File: src/rtl/timer_unit.sv
// timer_unit: one 8051 timer/counter channel (TLx/THx, TMOD nibble, TRx/TFx) on the SFR bus
module timer_unit #(
    parameter int         TIMER_ID  = 0,
    parameter logic [7:0] TL_ADDR   = 8'h8A,
    parameter logic [7:0] TH_ADDR   = 8'h8C,
    parameter logic [7:0] TMOD_ADDR = 8'h89,
    parameter logic [7:0] TCON_ADDR = 8'h88
) (
    input  logic       clock,
    input  logic       reset,
    input  logic [7:0] data_in,
    input  logic [7:0] addr,
    input  logic       wr_en,
    input  logic       wr_bit_en,
    input  logic       bit_in,
    input  logic       tick,
    input  logic       t_pin,
    input  logic       int_pin,
    input  logic       tf_clear,
    output logic [7:0] tl_data,
    output logic [7:0] th_data,
    output logic [3:0] tmod_nib,
    output logic       tr,
    output logic       tf
);
    localparam int TRB = 4 + 2 * TIMER_ID;
    localparam int TFB = 5 + 2 * TIMER_ID;
    localparam logic [7:0] TR_ADDR = TCON_ADDR + 8'(TRB);
    localparam logic [7:0] TF_ADDR = TCON_ADDR + 8'(TFB);

    logic [1:0]  sync;
    logic        sample;
    logic        byte_wr, bit_wr, wr_tl, wr_th, wr_tmod, tr_wr, tf_wr, tr_val, tf_val;
    logic        fall, pulse, count, ovf_raw, ovf;
    logic [7:0]  ntl, nth;
    logic [12:0] c13;
    logic [15:0] c16;

    assign byte_wr = wr_en & ~wr_bit_en;
    assign bit_wr  = wr_en & wr_bit_en;
    assign wr_tl   = byte_wr & (addr == TL_ADDR);
    assign wr_th   = byte_wr & (addr == TH_ADDR);
    assign wr_tmod = byte_wr & (addr == TMOD_ADDR);
    assign tr_wr   = byte_wr & (addr == TCON_ADDR) | bit_wr & (addr == TR_ADDR);
    assign tf_wr   = byte_wr & (addr == TCON_ADDR) | bit_wr & (addr == TF_ADDR);
    assign tr_val  = wr_bit_en ? bit_in : data_in[TRB];
    assign tf_val  = wr_bit_en ? bit_in : data_in[TFB];

    assign fall  = tick & sample & ~sync[1];
    assign pulse = tr & (~tmod_nib[3] | int_pin) & (tmod_nib[2] ? fall : tick);
    // a software load of either count register suppresses that cycle's increment entirely
    assign count = pulse & ~wr_tl & ~wr_th;
    assign ovf   = count & ovf_raw;

    assign c13 = {th_data, tl_data[4:0]} + 13'd1;
    assign c16 = {th_data, tl_data} + 16'd1;

    always_comb begin
        ntl = tl_data;
        nth = th_data;
        ovf_raw = 1'b0;
        case (tmod_nib[1:0])
            2'b00: begin
                {nth, ntl[4:0]} = c13;
                ovf_raw = &{th_data, tl_data[4:0]};
            end
            2'b01: begin
                {nth, ntl} = c16;
                ovf_raw = &{th_data, tl_data};
            end
            2'b10: begin
                ntl = &tl_data ? th_data : tl_data + 8'd1;
                ovf_raw = &tl_data;
            end
            default: ;
        endcase
    end

    always_ff @(posedge clock or posedge reset) begin
        if (reset) begin
            sync     <= '0;
            sample   <= 1'b0;
            tl_data  <= '0;
            th_data  <= '0;
            tmod_nib <= '0;
            tr       <= 1'b0;
            tf       <= 1'b0;
        end else begin
            sync    <= {sync[0], t_pin};
            sample  <= tick ? sync[1] : sample;
            tl_data <= wr_tl ? data_in : count ? ntl : tl_data;
            th_data <= wr_th ? data_in : count ? nth : th_data;
            if (wr_tmod)
                tmod_nib <= data_in[4*TIMER_ID +: 4];
            if (tr_wr)
                tr <= tr_val;
            // hardware set beats acknowledge, acknowledge beats software write
            tf <= ovf | (~tf_clear & (tf_wr ? tf_val : tf));
        end
    end
endmodule

File: config.mk
export PLATFORM = ihp-sg13g2
export DESIGN_NAME = timer_unit
export DESIGN_NICKNAME = d
export VERILOG_FILES = /design/src/rtl/timer_unit.sv
export SDC_FILE = /design/constraint.sdc
export NUM_CORES = 1
export LEC_CHECK = 0
export BUFFER_PORTS_ARGS = -buffer_cell sg13g2_buf_2
export CAP_MARGIN = 20
export CORE_AREA = 20 20 112 115
export CTS_BUF_LIST = sg13g2_buf_4 sg13g2_buf_8 sg13g2_buf_16
export CTS_CLUSTER_DIAMETER = 80
export DETAILED_ROUTE_END_ITERATION = 8
export DIE_AREA = 0 0 132 135
export GPL_TIMING_DRIVEN = 1
export PLACE_DENSITY = 0.64
export SKIP_CTS_REPAIR_TIMING = 1
export SYNTH_ARGS = -nofsm -noshare
export SYNTH_HDL_FRONTEND = slang
export SYNTH_SLANG_ARGS = --single-unit
File: constraint.sdc
create_clock -name clock -period 4.07 [get_ports clock]
set_clock_uncertainty 0.05 [all_clocks]
set_input_delay 0.6105 -clock clock [delete_from_list [all_inputs] [get_ports clock]]
set_output_delay 0.6105 -clock clock [all_outputs]
set_load 0.05 [all_outputs]
==> flow_summary.ini, run 1 <==
[status]
status = finished clean

[cells_and_area]
layout.nets = 264
drive_gt1_share_pct = 23.3
fin_util_pct = 40.6
area_growth_syn_to_layout_pct = 17.3
diodes = 0

[critical_path]
start_kind = primary input
worstSetupPathType = in -> reg
path_delay_family = compound AO/OA/AOI/OAI gates
rr_worst_depth = 6
r2r_start = sync[1]$_DFF_PP0_
arrival_ps = 1890
path_cells = buf_2 -> inv_1 -> a221oi_1 -> o21ai_1 -> nor4_2 -> mux2_1 -> mux2_1
slowest_stage = a221oi_1
r2r_end = tl_data[6]$_DFFE_PP0P_
crit_top_cell = mux2_1
worst_path_largest_cell_delay_ps = 360
rrSetupSlack_ps = 2460
required_ps = 4100
end_kind = flop
cp_max_fo = 7
path_buf_inv = 2

[detailed_routing]
routedWlPerCell_um = 26.7
firstDrtPassIters = 4
finalWirelength_mm = 6.40
drt_iter0_markers = 59
via_per_inst = 5.93
wl_metal3_mm = 3.04
drc = 0
metal2_length_mm = 3.32
route.metal4.wl_um = 44
drtAntennaViolNets = 0
route.vias.total = 1423

[synthesis]
synth_nets = 210
syn_area_um2 = 2880
syn_avg_cell_area_um2 = 15.6
synth_compound_area_share_pct = 9.39
synth-simple-area-share_pct = 31.8
yosysTopAreaCellShare_pct = 42.5
yosysWarnings = 1
synth_cell_types = 27
ys_ff_latch = 25
yosysTopAreaCell = dfrbpq_1
netlist_instances = 185
synthMuxAreaShare_pct = 8.82
synth_most_common_cell = dfrbpq_1
synth_ff_type = dfrbpq_1
synthTopCellsByArea = dfrbpq_1 (43%), mux2_1 (8.8%), a21oi_1 (5.4%)
synth_common_cells = dfrbpq_1 (25), nor2_1 (19), a21oi_1 (17)
seq_area_frac_synth_pct = 42.5
synth_xor_area_share_pct = 4.54
synth_comb_area_leader = simple AND/OR/NAND/NOR gates

[sta]
fin_crit_sh_pct = 45.7
worst_pin_slew_ps = 527
tns_ps = 0
setup_viol = 0
whs_ps = 153
drv_fanout = 0
min_period_ps = 1860
max_slew_margin_pct = 79.0
rsz0062_at_grt = no
fmax_mhz = 538
final_hold_viol_count = 0
finalMaxSlewViolations = 0

[clock_tree]
htreeDepth = 2
clk_path_buf_depth = 2
cts_buffers = 5
clk_pin_slew_ps = 50
root_buffer = buf_4
clock-sinks = 25
insertion_delay_ps = 200
tritoncts = done

[place]
portBuffers = 46
gp_congestion = 0.541
hpwl_mm = 5.20

[min_path]
whs_path_depth = 0
hold_class = reg -> reg
hp-start = sync[0]$_DFF_PP0_
min_to = sync[1]$_DFF_PP0_

[floorplanning]
row_count = 24
dieArea_um2 = 17800
die_w_um = 132
core_um2 = 8320
fp.dieH_um = 135
ioPinCount = 47
initial_core_util_pct = 34.6
tap_cells = 0

[global_route]
grt_max_degree = 9
grt_pass1_vias = 1478
grt_use_total_pct = 4.91
overflow = 0
grt_pass1_wl_mm = 9.62
antenna_found_initial = 0

[power]
power_mw = 0.512
p_per_area_nw_per_um2 = 151
ir_worst_vdd_v = 0.00154
p_leak_nw = 316

[flow_run]
cap_violations = 0
## where the power goes
part / switching [mW] / internal (mW)
sequential: 0.00963 / 0.343
combinational: 0.0340 / 0.0226
clock: 0.0547 / 0.0477
total: 0.0984 / 0.413
## flip-flops by register name (all words and copies together) (netlist names)
| signal | count |
|---|---|
| tl_data | 8 |
| tmod_nib | 4 |
| sample | 1 |
| tf | 1 |
| tr | 1 |
| sync | 2 |
| th_data | 8 |
## cells in the final DEF, fill, tap and decap left out, types with 6 or more instances in the layout
| master | instances |
|---|---|
| o21ai_1 | 8 |
| nor3_1 | 10 |
| mux2_1 | 14 |
| inv_1 | 9 |
| nor2b_1 | 7 |
| buf_2 | 46 |
| nand3_1 | 12 |
| dfrbpq_1 | 25 |
| xnor2_1 | 9 |
| buf_1 | 6 |
| nor2_1 | 19 |
| nand2_1 | 15 |
| a21oi_1 | 17 |
## layout make-up
type | count | area (um^2)
fill | 553 | 4940
multi-input combinational | 149 | 1570
sequential | 25 | 1220
timing repair buffer | 52 | 461
clock buffer | 5 | 72.6
inverter | 6 | 32.7
clock inverter | 3 | 16.3
## cell families (layout without fill, tap and decap cells)
logic type             Yosys count  count (layout)
multiplexers                    14              14
XOR/XNOR                         9               9
buffers and inverters           11              66
AND/OR/NAND/NOR                 98              98
flip-flops                      25              25
AO/OA/AOI/OAI                   28              28
## worst max-delay path by stage
| stage | start | endpoint | slack (ps) | cells after the start |
|---|---|---|---|---|
| after floorplan | int_pin | tl_data[6]$_DFFE_PP0P_ | 2350 | 7 |
| after global placement | int_pin | tl_data[6]$_DFFE_PP0P_ | 2030 | 7 |
| after detailed placement | int_pin | tl_data[6]$_DFFE_PP0P_ | 2000 | 7 |
| after CTS | int_pin | tl_data[6]$_DFFE_PP0P_ | 2220 | 7 |
| after global routing | int_pin | tl_data[4]$_DFFE_PP0P_ | 2130 | 7 |
| final | int_pin | tl_data[6]$_DFFE_PP0P_ | 2210 | 7 |
## layer usage
layer   GRT usage (%)  share of wire (%)  up-vias
Metal5              0                  0        -
Metal4              0               0.69        0
Metal3           8.30                 47       11
Metal2           11.8                 52      630
Metal1              -                  -      782
## worst reg2reg max path: stages (launching register included)
cell and delay, ps:
dfrbpq_1 190, nand2b_1 80, a221oi_1 350, o21ai_1 340, nor4_2 200, mux2_1 190, mux2_1 110
## per-stage QoR
| stage | setup slack [ps] | area [um^2] | cells |
|---|---|---|---|
| floorplan | 2350 | 2880 | 185 |
| global placement | 2030 | 3290 | 232 |
| detailed placement | 2000 | 3290 | 232 |
| CTS | 2220 | 3380 | 240 |
| global route | 2130 | 3380 | 240 |
| finish | 2210 | 3380 | 240 |
Power figures use the tool's default switching activity.
==> inputs of run 2 (changes only) <==
- ABC_AREA: default -> 1
- PLACE_DENSITY: 0.64 -> 0.66
- clock period: 4.07 -> 1.65 ns (I/O delays scaled with it)
==> run 2 against run 1 <==
Against the previous run:
- hold slack lost 71 ps
- non-clock buffer count increased by 4
- critical path type is now reg -> reg
- sequential power rose to 2.8 times the previous value
==> flow_summary.ini, run 2 <==
[floorplanning]
core_um2 = 8320
tap_cells = 0
dieArea_um2 = 17800
row_count = 24
ioPinCount = 47
fp.dieH_um = 135
die_w_um = 132
initial_core_util_pct = 34.7

[cells_and_area]
nFillCells = 560
final_cell_mix = nand2_1 (49), buf_2 (46), inv_1 (36)
area_growth_syn_to_layout_pct = 19.5
drive_gt1_share_pct = 22.8
stdcell_count = 285
final_common_cell = nand2_1
fin_util_pct = 41.5
stdcell_area_um2 = 3450
diodes = 0
reg_top3 = th_data x8, tl_data x8, tmod_nib x4
layout.nets = 309

[critical_path]
cp_max_fo = 7
start_kind = flop
required_ps = 1660
worstSetupPathType = reg -> reg
arrival_ps = 1480
end_kind = flop

[synthesis]
yosysWarnings = 1
synth_ff_type = dfrbpq_1
synthMuxAreaShare_pct = 0
synth_compound_area_share_pct = 12.9
netlist_instances = 222
syn_avg_cell_area_um2 = 13.0
synth_nets = 247
synth-simple-area-share_pct = 33.2
yosysTopAreaCellShare_pct = 42.4
synth_cell_types = 23
synthTopCellsByArea = dfrbpq_1 (42%), nand2_1 (12%), nand3_1 (7.9%)
seq_area_frac_synth_pct = 42.4
synth_most_common_cell = nand2_1
synth_comb_area_leader = simple AND/OR/NAND/NOR gates
synth_common_cells = nand2_1 (49), inv_1 (33), dfrbpq_1 (25), nand3_1 (25), o21ai_1 (23)
synth_xor_area_share_pct = 4.02
yosysTopAreaCell = dfrbpq_1
syn_area_um2 = 2890
ys_ff_latch = 25

[detailed_routing]
drtAntennaViolNets = 0
drc = 0
wl_metal3_mm = 3.03
route.vias.total = 1577
finalWirelength_mm = 6.29
drt_iter0_markers = 45
metal2_length_mm = 3.17
routedWlPerCell_um = 22.1
firstDrtPassIters = 4
route.metal4.wl_um = 90
via_per_inst = 5.53

[power]
ir_worst_vdd_v = 0.00418
p_per_area_nw_per_um2 = 478
power_mw = 1.65
p_leak_nw = 310

[place]
placed_area_um2 = 3360
portBuffers = 46
gp_congestion = 0.520
dp.cells = 277
dp_slack_ps = 101
hpwl_mm = 5.16

[sta]
fmax_mhz = 680
timing.final.ws_setup_ps = 179
tns_ps = 0
worst_pin_slew_ps = 325
finalMaxSlewViolations = 0
rsz0062_at_grt = no
min_period_ps = 1470
setup_viol = 0
max_slew_margin_pct = 87.0
final_hold_viol_count = 0
whs_ps = 81.7
drv_fanout = 0
fin_crit_sh_pct = 89.1

[clock_tree]
cts_buffers = 5
clk_path_buf_depth = 2
htreeDepth = 2
clock-sinks = 25
insertion_delay_ps = 200
root_buffer = buf_4
clk_pin_slew_ps = 50
tritoncts = done

[global_route]
grt_pass1_vias = 1661
grt_max_degree = 9
grt_use_total_pct = 5.07
grt_pass1_wl_mm = 10.0
antenna_found_initial = 0
overflow = 0

[min_path]
hold_class = in -> reg

[status]
status = finished clean

[flow_run]
cap_violations = 0
## run 2: layout make-up
type,count,area [um^2],share of cell area [%]
Inverter,36,201,5.84
Clock buffer,5,72.6,2.10
Clock inverter,3,16.3,0.473
Multi-Input combinational cell,160,1450,41.9
Sequential cell,25,1220,35.5
Timing Repair Buffer,56,490,14.2
## run 2: worst max-delay path, stage by stage, from the launching register on
cell      delay [ps]
dfrbpq_1         250
nand2_2           80
nor2b_2           90
nand3_1          140
nor3_2           170
inv_2             60
nor3_2           200
nand2_1          100
nand3_1           50
nand3_1           80
o21ai_1           60
## run 2: metal layers
| layer | up-vias | part of all wire, % | GRT usage, % |
|---|---|---|---|
| Metal5 | - | 0 | 0 |
| Metal4 | 0 | 1.4 | 0 |
| Metal3 | 17 | 48 | 8.48 |
| Metal2 | 692 | 50 | 12.3 |
| Metal1 | 868 | - | - |
## run 2: path summary, 6_finish.rpt
kind | cells after the start | slack, ps | end | startpoint
min in group asynchronous | 2 | 350 | sync[0]$_DFF_PP0_ | reset
hold reg to reg | 0 | 150 | sync[1]$_DFF_PP0_ | sync[0]$_DFF_PP0_
setup / recovery | 10 | 180 | tl_data[5]$_DFFE_PP0P_ | tl_data[0]$_DFFE_PP0P_
max in group asynchronous | 3 | 900 | th_data[1]$_DFFE_PP0P_ | reset
setup reg to reg | 10 | 180 | tl_data[5]$_DFFE_PP0P_ | tl_data[0]$_DFFE_PP0P_
hold / removal | 1 | 80 | sync[0]$_DFF_PP0_ | t_pin
## run 2: cells by family (layout without fill, tap and decap cells)
family                    after synthesis  after routing
and+or+nand+nor                       113            113
xor gates and xnor gates                8              8
buffers and inverters                  37            100
AOI/OAI and AO/OA                      39             39
DFF                                    25             25
## run 2: power breakdown
group | internal, mW | total (mW) | switching [mW]
clock | 0.118 | 0.266 | 0.148
combinational | 0.160 | 0.413 | 0.253
sequential | 0.911 | 0.970 | 0.0591
==> inputs of run 3 (changes only) <==
- ABC_AREA: 1 -> default
==> run 3 against run 2 <==
Against the previous run:
- setup slack improved by 71 ps
- first-iteration DRC count increased by 53%
- routed wire length increased by 5.0%
- total power decreased by 23%
- combinational power decreased by 66%
- utilization unchanged
- critical path type unchanged
- die area unchanged
- largest power group unchanged
- sequential share of layout area unchanged
- clock power decreased by 5%
==> flow_summary.ini, run 3 (same netlist as run 1, synthesis figures left out) <==
[cells_and_area]
area_growth_syn_to_layout_pct = 19.8
layout.nets = 274
diodes = 0
reg_top3 = th_data x8, tl_data x8, tmod_nib x4
final_common_cell = buf_2
nFillCells = 550
stdcell_count = 250
drive_gt1_share_pct = 22.4
final_cell_mix = buf_2 (46), dfrbpq_1 (25), nor2_1 (19)

[flow_run]
cap_violations = 0

[clock_tree]
clk_path_buf_depth = 2
insertion_delay_ps = 200
htreeDepth = 2
cts_buffers = 5
tritoncts = done
clk_pin_slew_ps = 50
root_buffer = buf_4
clock-sinks = 25

[critical_path]
rrSetupSlack_ps = 250
worstSetupPathType = reg -> reg
slowest_stage = nand4_1
arrival_ps = 1430
required_ps = 1680
worst_path_largest_cell_delay_ps = 270
path_cells = nor2b_1 -> nand4_1 -> or3_1 -> nor3_1 -> xnor2_1 -> a21oi_1
start_kind = flop
end_kind = flop
rr_worst_depth = 6
cp_max_fo = 4
r2r_end = th_data[7]$_DFFE_PP0P_
r2r_start = th_data[0]$_DFFE_PP0P_

[detailed_routing]
finalWirelength_mm = 6.60
routedWlPerCell_um = 26.4
via_per_inst = 5.96
drc = 0
drt_iter0_markers = 69
route.vias.total = 1491
highest_layer = Metal5
route.metal4.wl_um = 84
drtAntennaViolNets = 0
firstDrtPassIters = 4
metal2_length_mm = 3.42
wl_metal3_mm = 3.09

[global_route]
grt_pass1_wl_mm = 10.1
antenna_found_initial = 0
grt_pass1_vias = 1562
grt_use_total_pct = 5.27
grt_max_degree = 9
overflow = 0

[sta]
rsz0062_at_grt = no
drv_fanout = 0
max_slew_margin_pct = 87.8
final_hold_viol_count = 0
fmax_mhz = 715
setup_viol = 0
fin_crit_sh_pct = 84.8
worst_pin_slew_ps = 306
tns_ps = 0
min_period_ps = 1400
finalMaxSlewViolations = 0

[status]
status = finished clean

[min_path]
min_to = sync[0]$_DFF_PP0_
whs_path_depth = 1
hp-start = t_pin
hold_class = in -> reg

[floorplanning]
initial_core_util_pct = 34.6
ioPinCount = 47
die_w_um = 132
fp.dieH_um = 135
tap_cells = 0
core_um2 = 8320
row_count = 24
dieArea_um2 = 17800

[place]
gp_congestion = 0.546
hpwl_mm = 5.37
dp.cells = 242
portBuffers = 46

[power]
p_per_area_nw_per_um2 = 366
ir_worst_vdd_v = 0.00490
p_leak_nw = 313
[run 3: cell count changes in the layout (fill, tap and decap cells not counted), moves of 7 or more]
cell and change:
a21oi_1 +9, a22oi_1 -7, inv_1 -27, mux2_1 +14, nand2_1 -34, o21ai_1 -15
nand3_1 -13
[run 3: power by group]
| part | switching (mW) | total (mW) | internal [mW] |
|---|---|---|---|
| clock | 0.135 | 0.253 | 0.118 |
| sequential | 0.0225 | 0.868 | 0.846 |
| combinational | 0.0857 | 0.142 | 0.0564 |
| total | 0.243 | 1.26 | 1.02 |
[run 3: final cells by class]
class	count	area (um^2)	share of cell area, %
clock buffers	5	72.6	2.10
clock inverters	3	16.3	0.473
inverters	6	32.7	0.946
multi-input cells	149	1570	45.5
flip-flops and latches	25	1220	35.5
repair buffers	62	533	15.5
[run 3: worst max-delay path by stage]
stage                                   endpoint  cells past startpoint                    from
after floorplan           tl_data[6]$_DFFE_PP0P_                      7          tr$_DFFE_PP0P_
after global placement    tl_data[6]$_DFFE_PP0P_                      7                 int_pin
after detailed placement  tl_data[0]$_DFFE_PP0P_                      7                   wr_en
after CTS                 th_data[7]$_DFFE_PP0P_                      6  th_data[0]$_DFFE_PP0P_
after global routing      tl_data[4]$_DFFE_PP0P_                      6       sync[1]$_DFF_PP0_
final                     th_data[7]$_DFFE_PP0P_                      6  th_data[0]$_DFFE_PP0P_
[run 3: per-layer routing]
metal	up-vias	global-route usage (%)
Metal5	-	0
Metal2	669	13.3
Metal4	2	0
Metal3	18	8.48
Metal1	802	-
[run 3: per-stage QoR]
stage                     power (mW)  setup slack [ps]  utilization (%)  cell area [um^2]  hold WS [ps]
after floorplan                0.961               223                -              2880           134
after global placement          1.02               190             40.4              3360           134
after detailed placement        1.02               158             40.4              3360           136
after CTS                       1.27               263             41.5              3450          76.3
after global routing            1.31               135             41.5              3450          61.6
final                           1.26               251             41.5              3450          85.1
[run 3: worst max-delay path: cells and delay by family (launching register included)]
kind	cells	cell delay, ps
xor gates and xnor gates	1	120
AOI/OAI and AO/OA	1	70
DFF	1	230
and+or+nand+nor	4	810
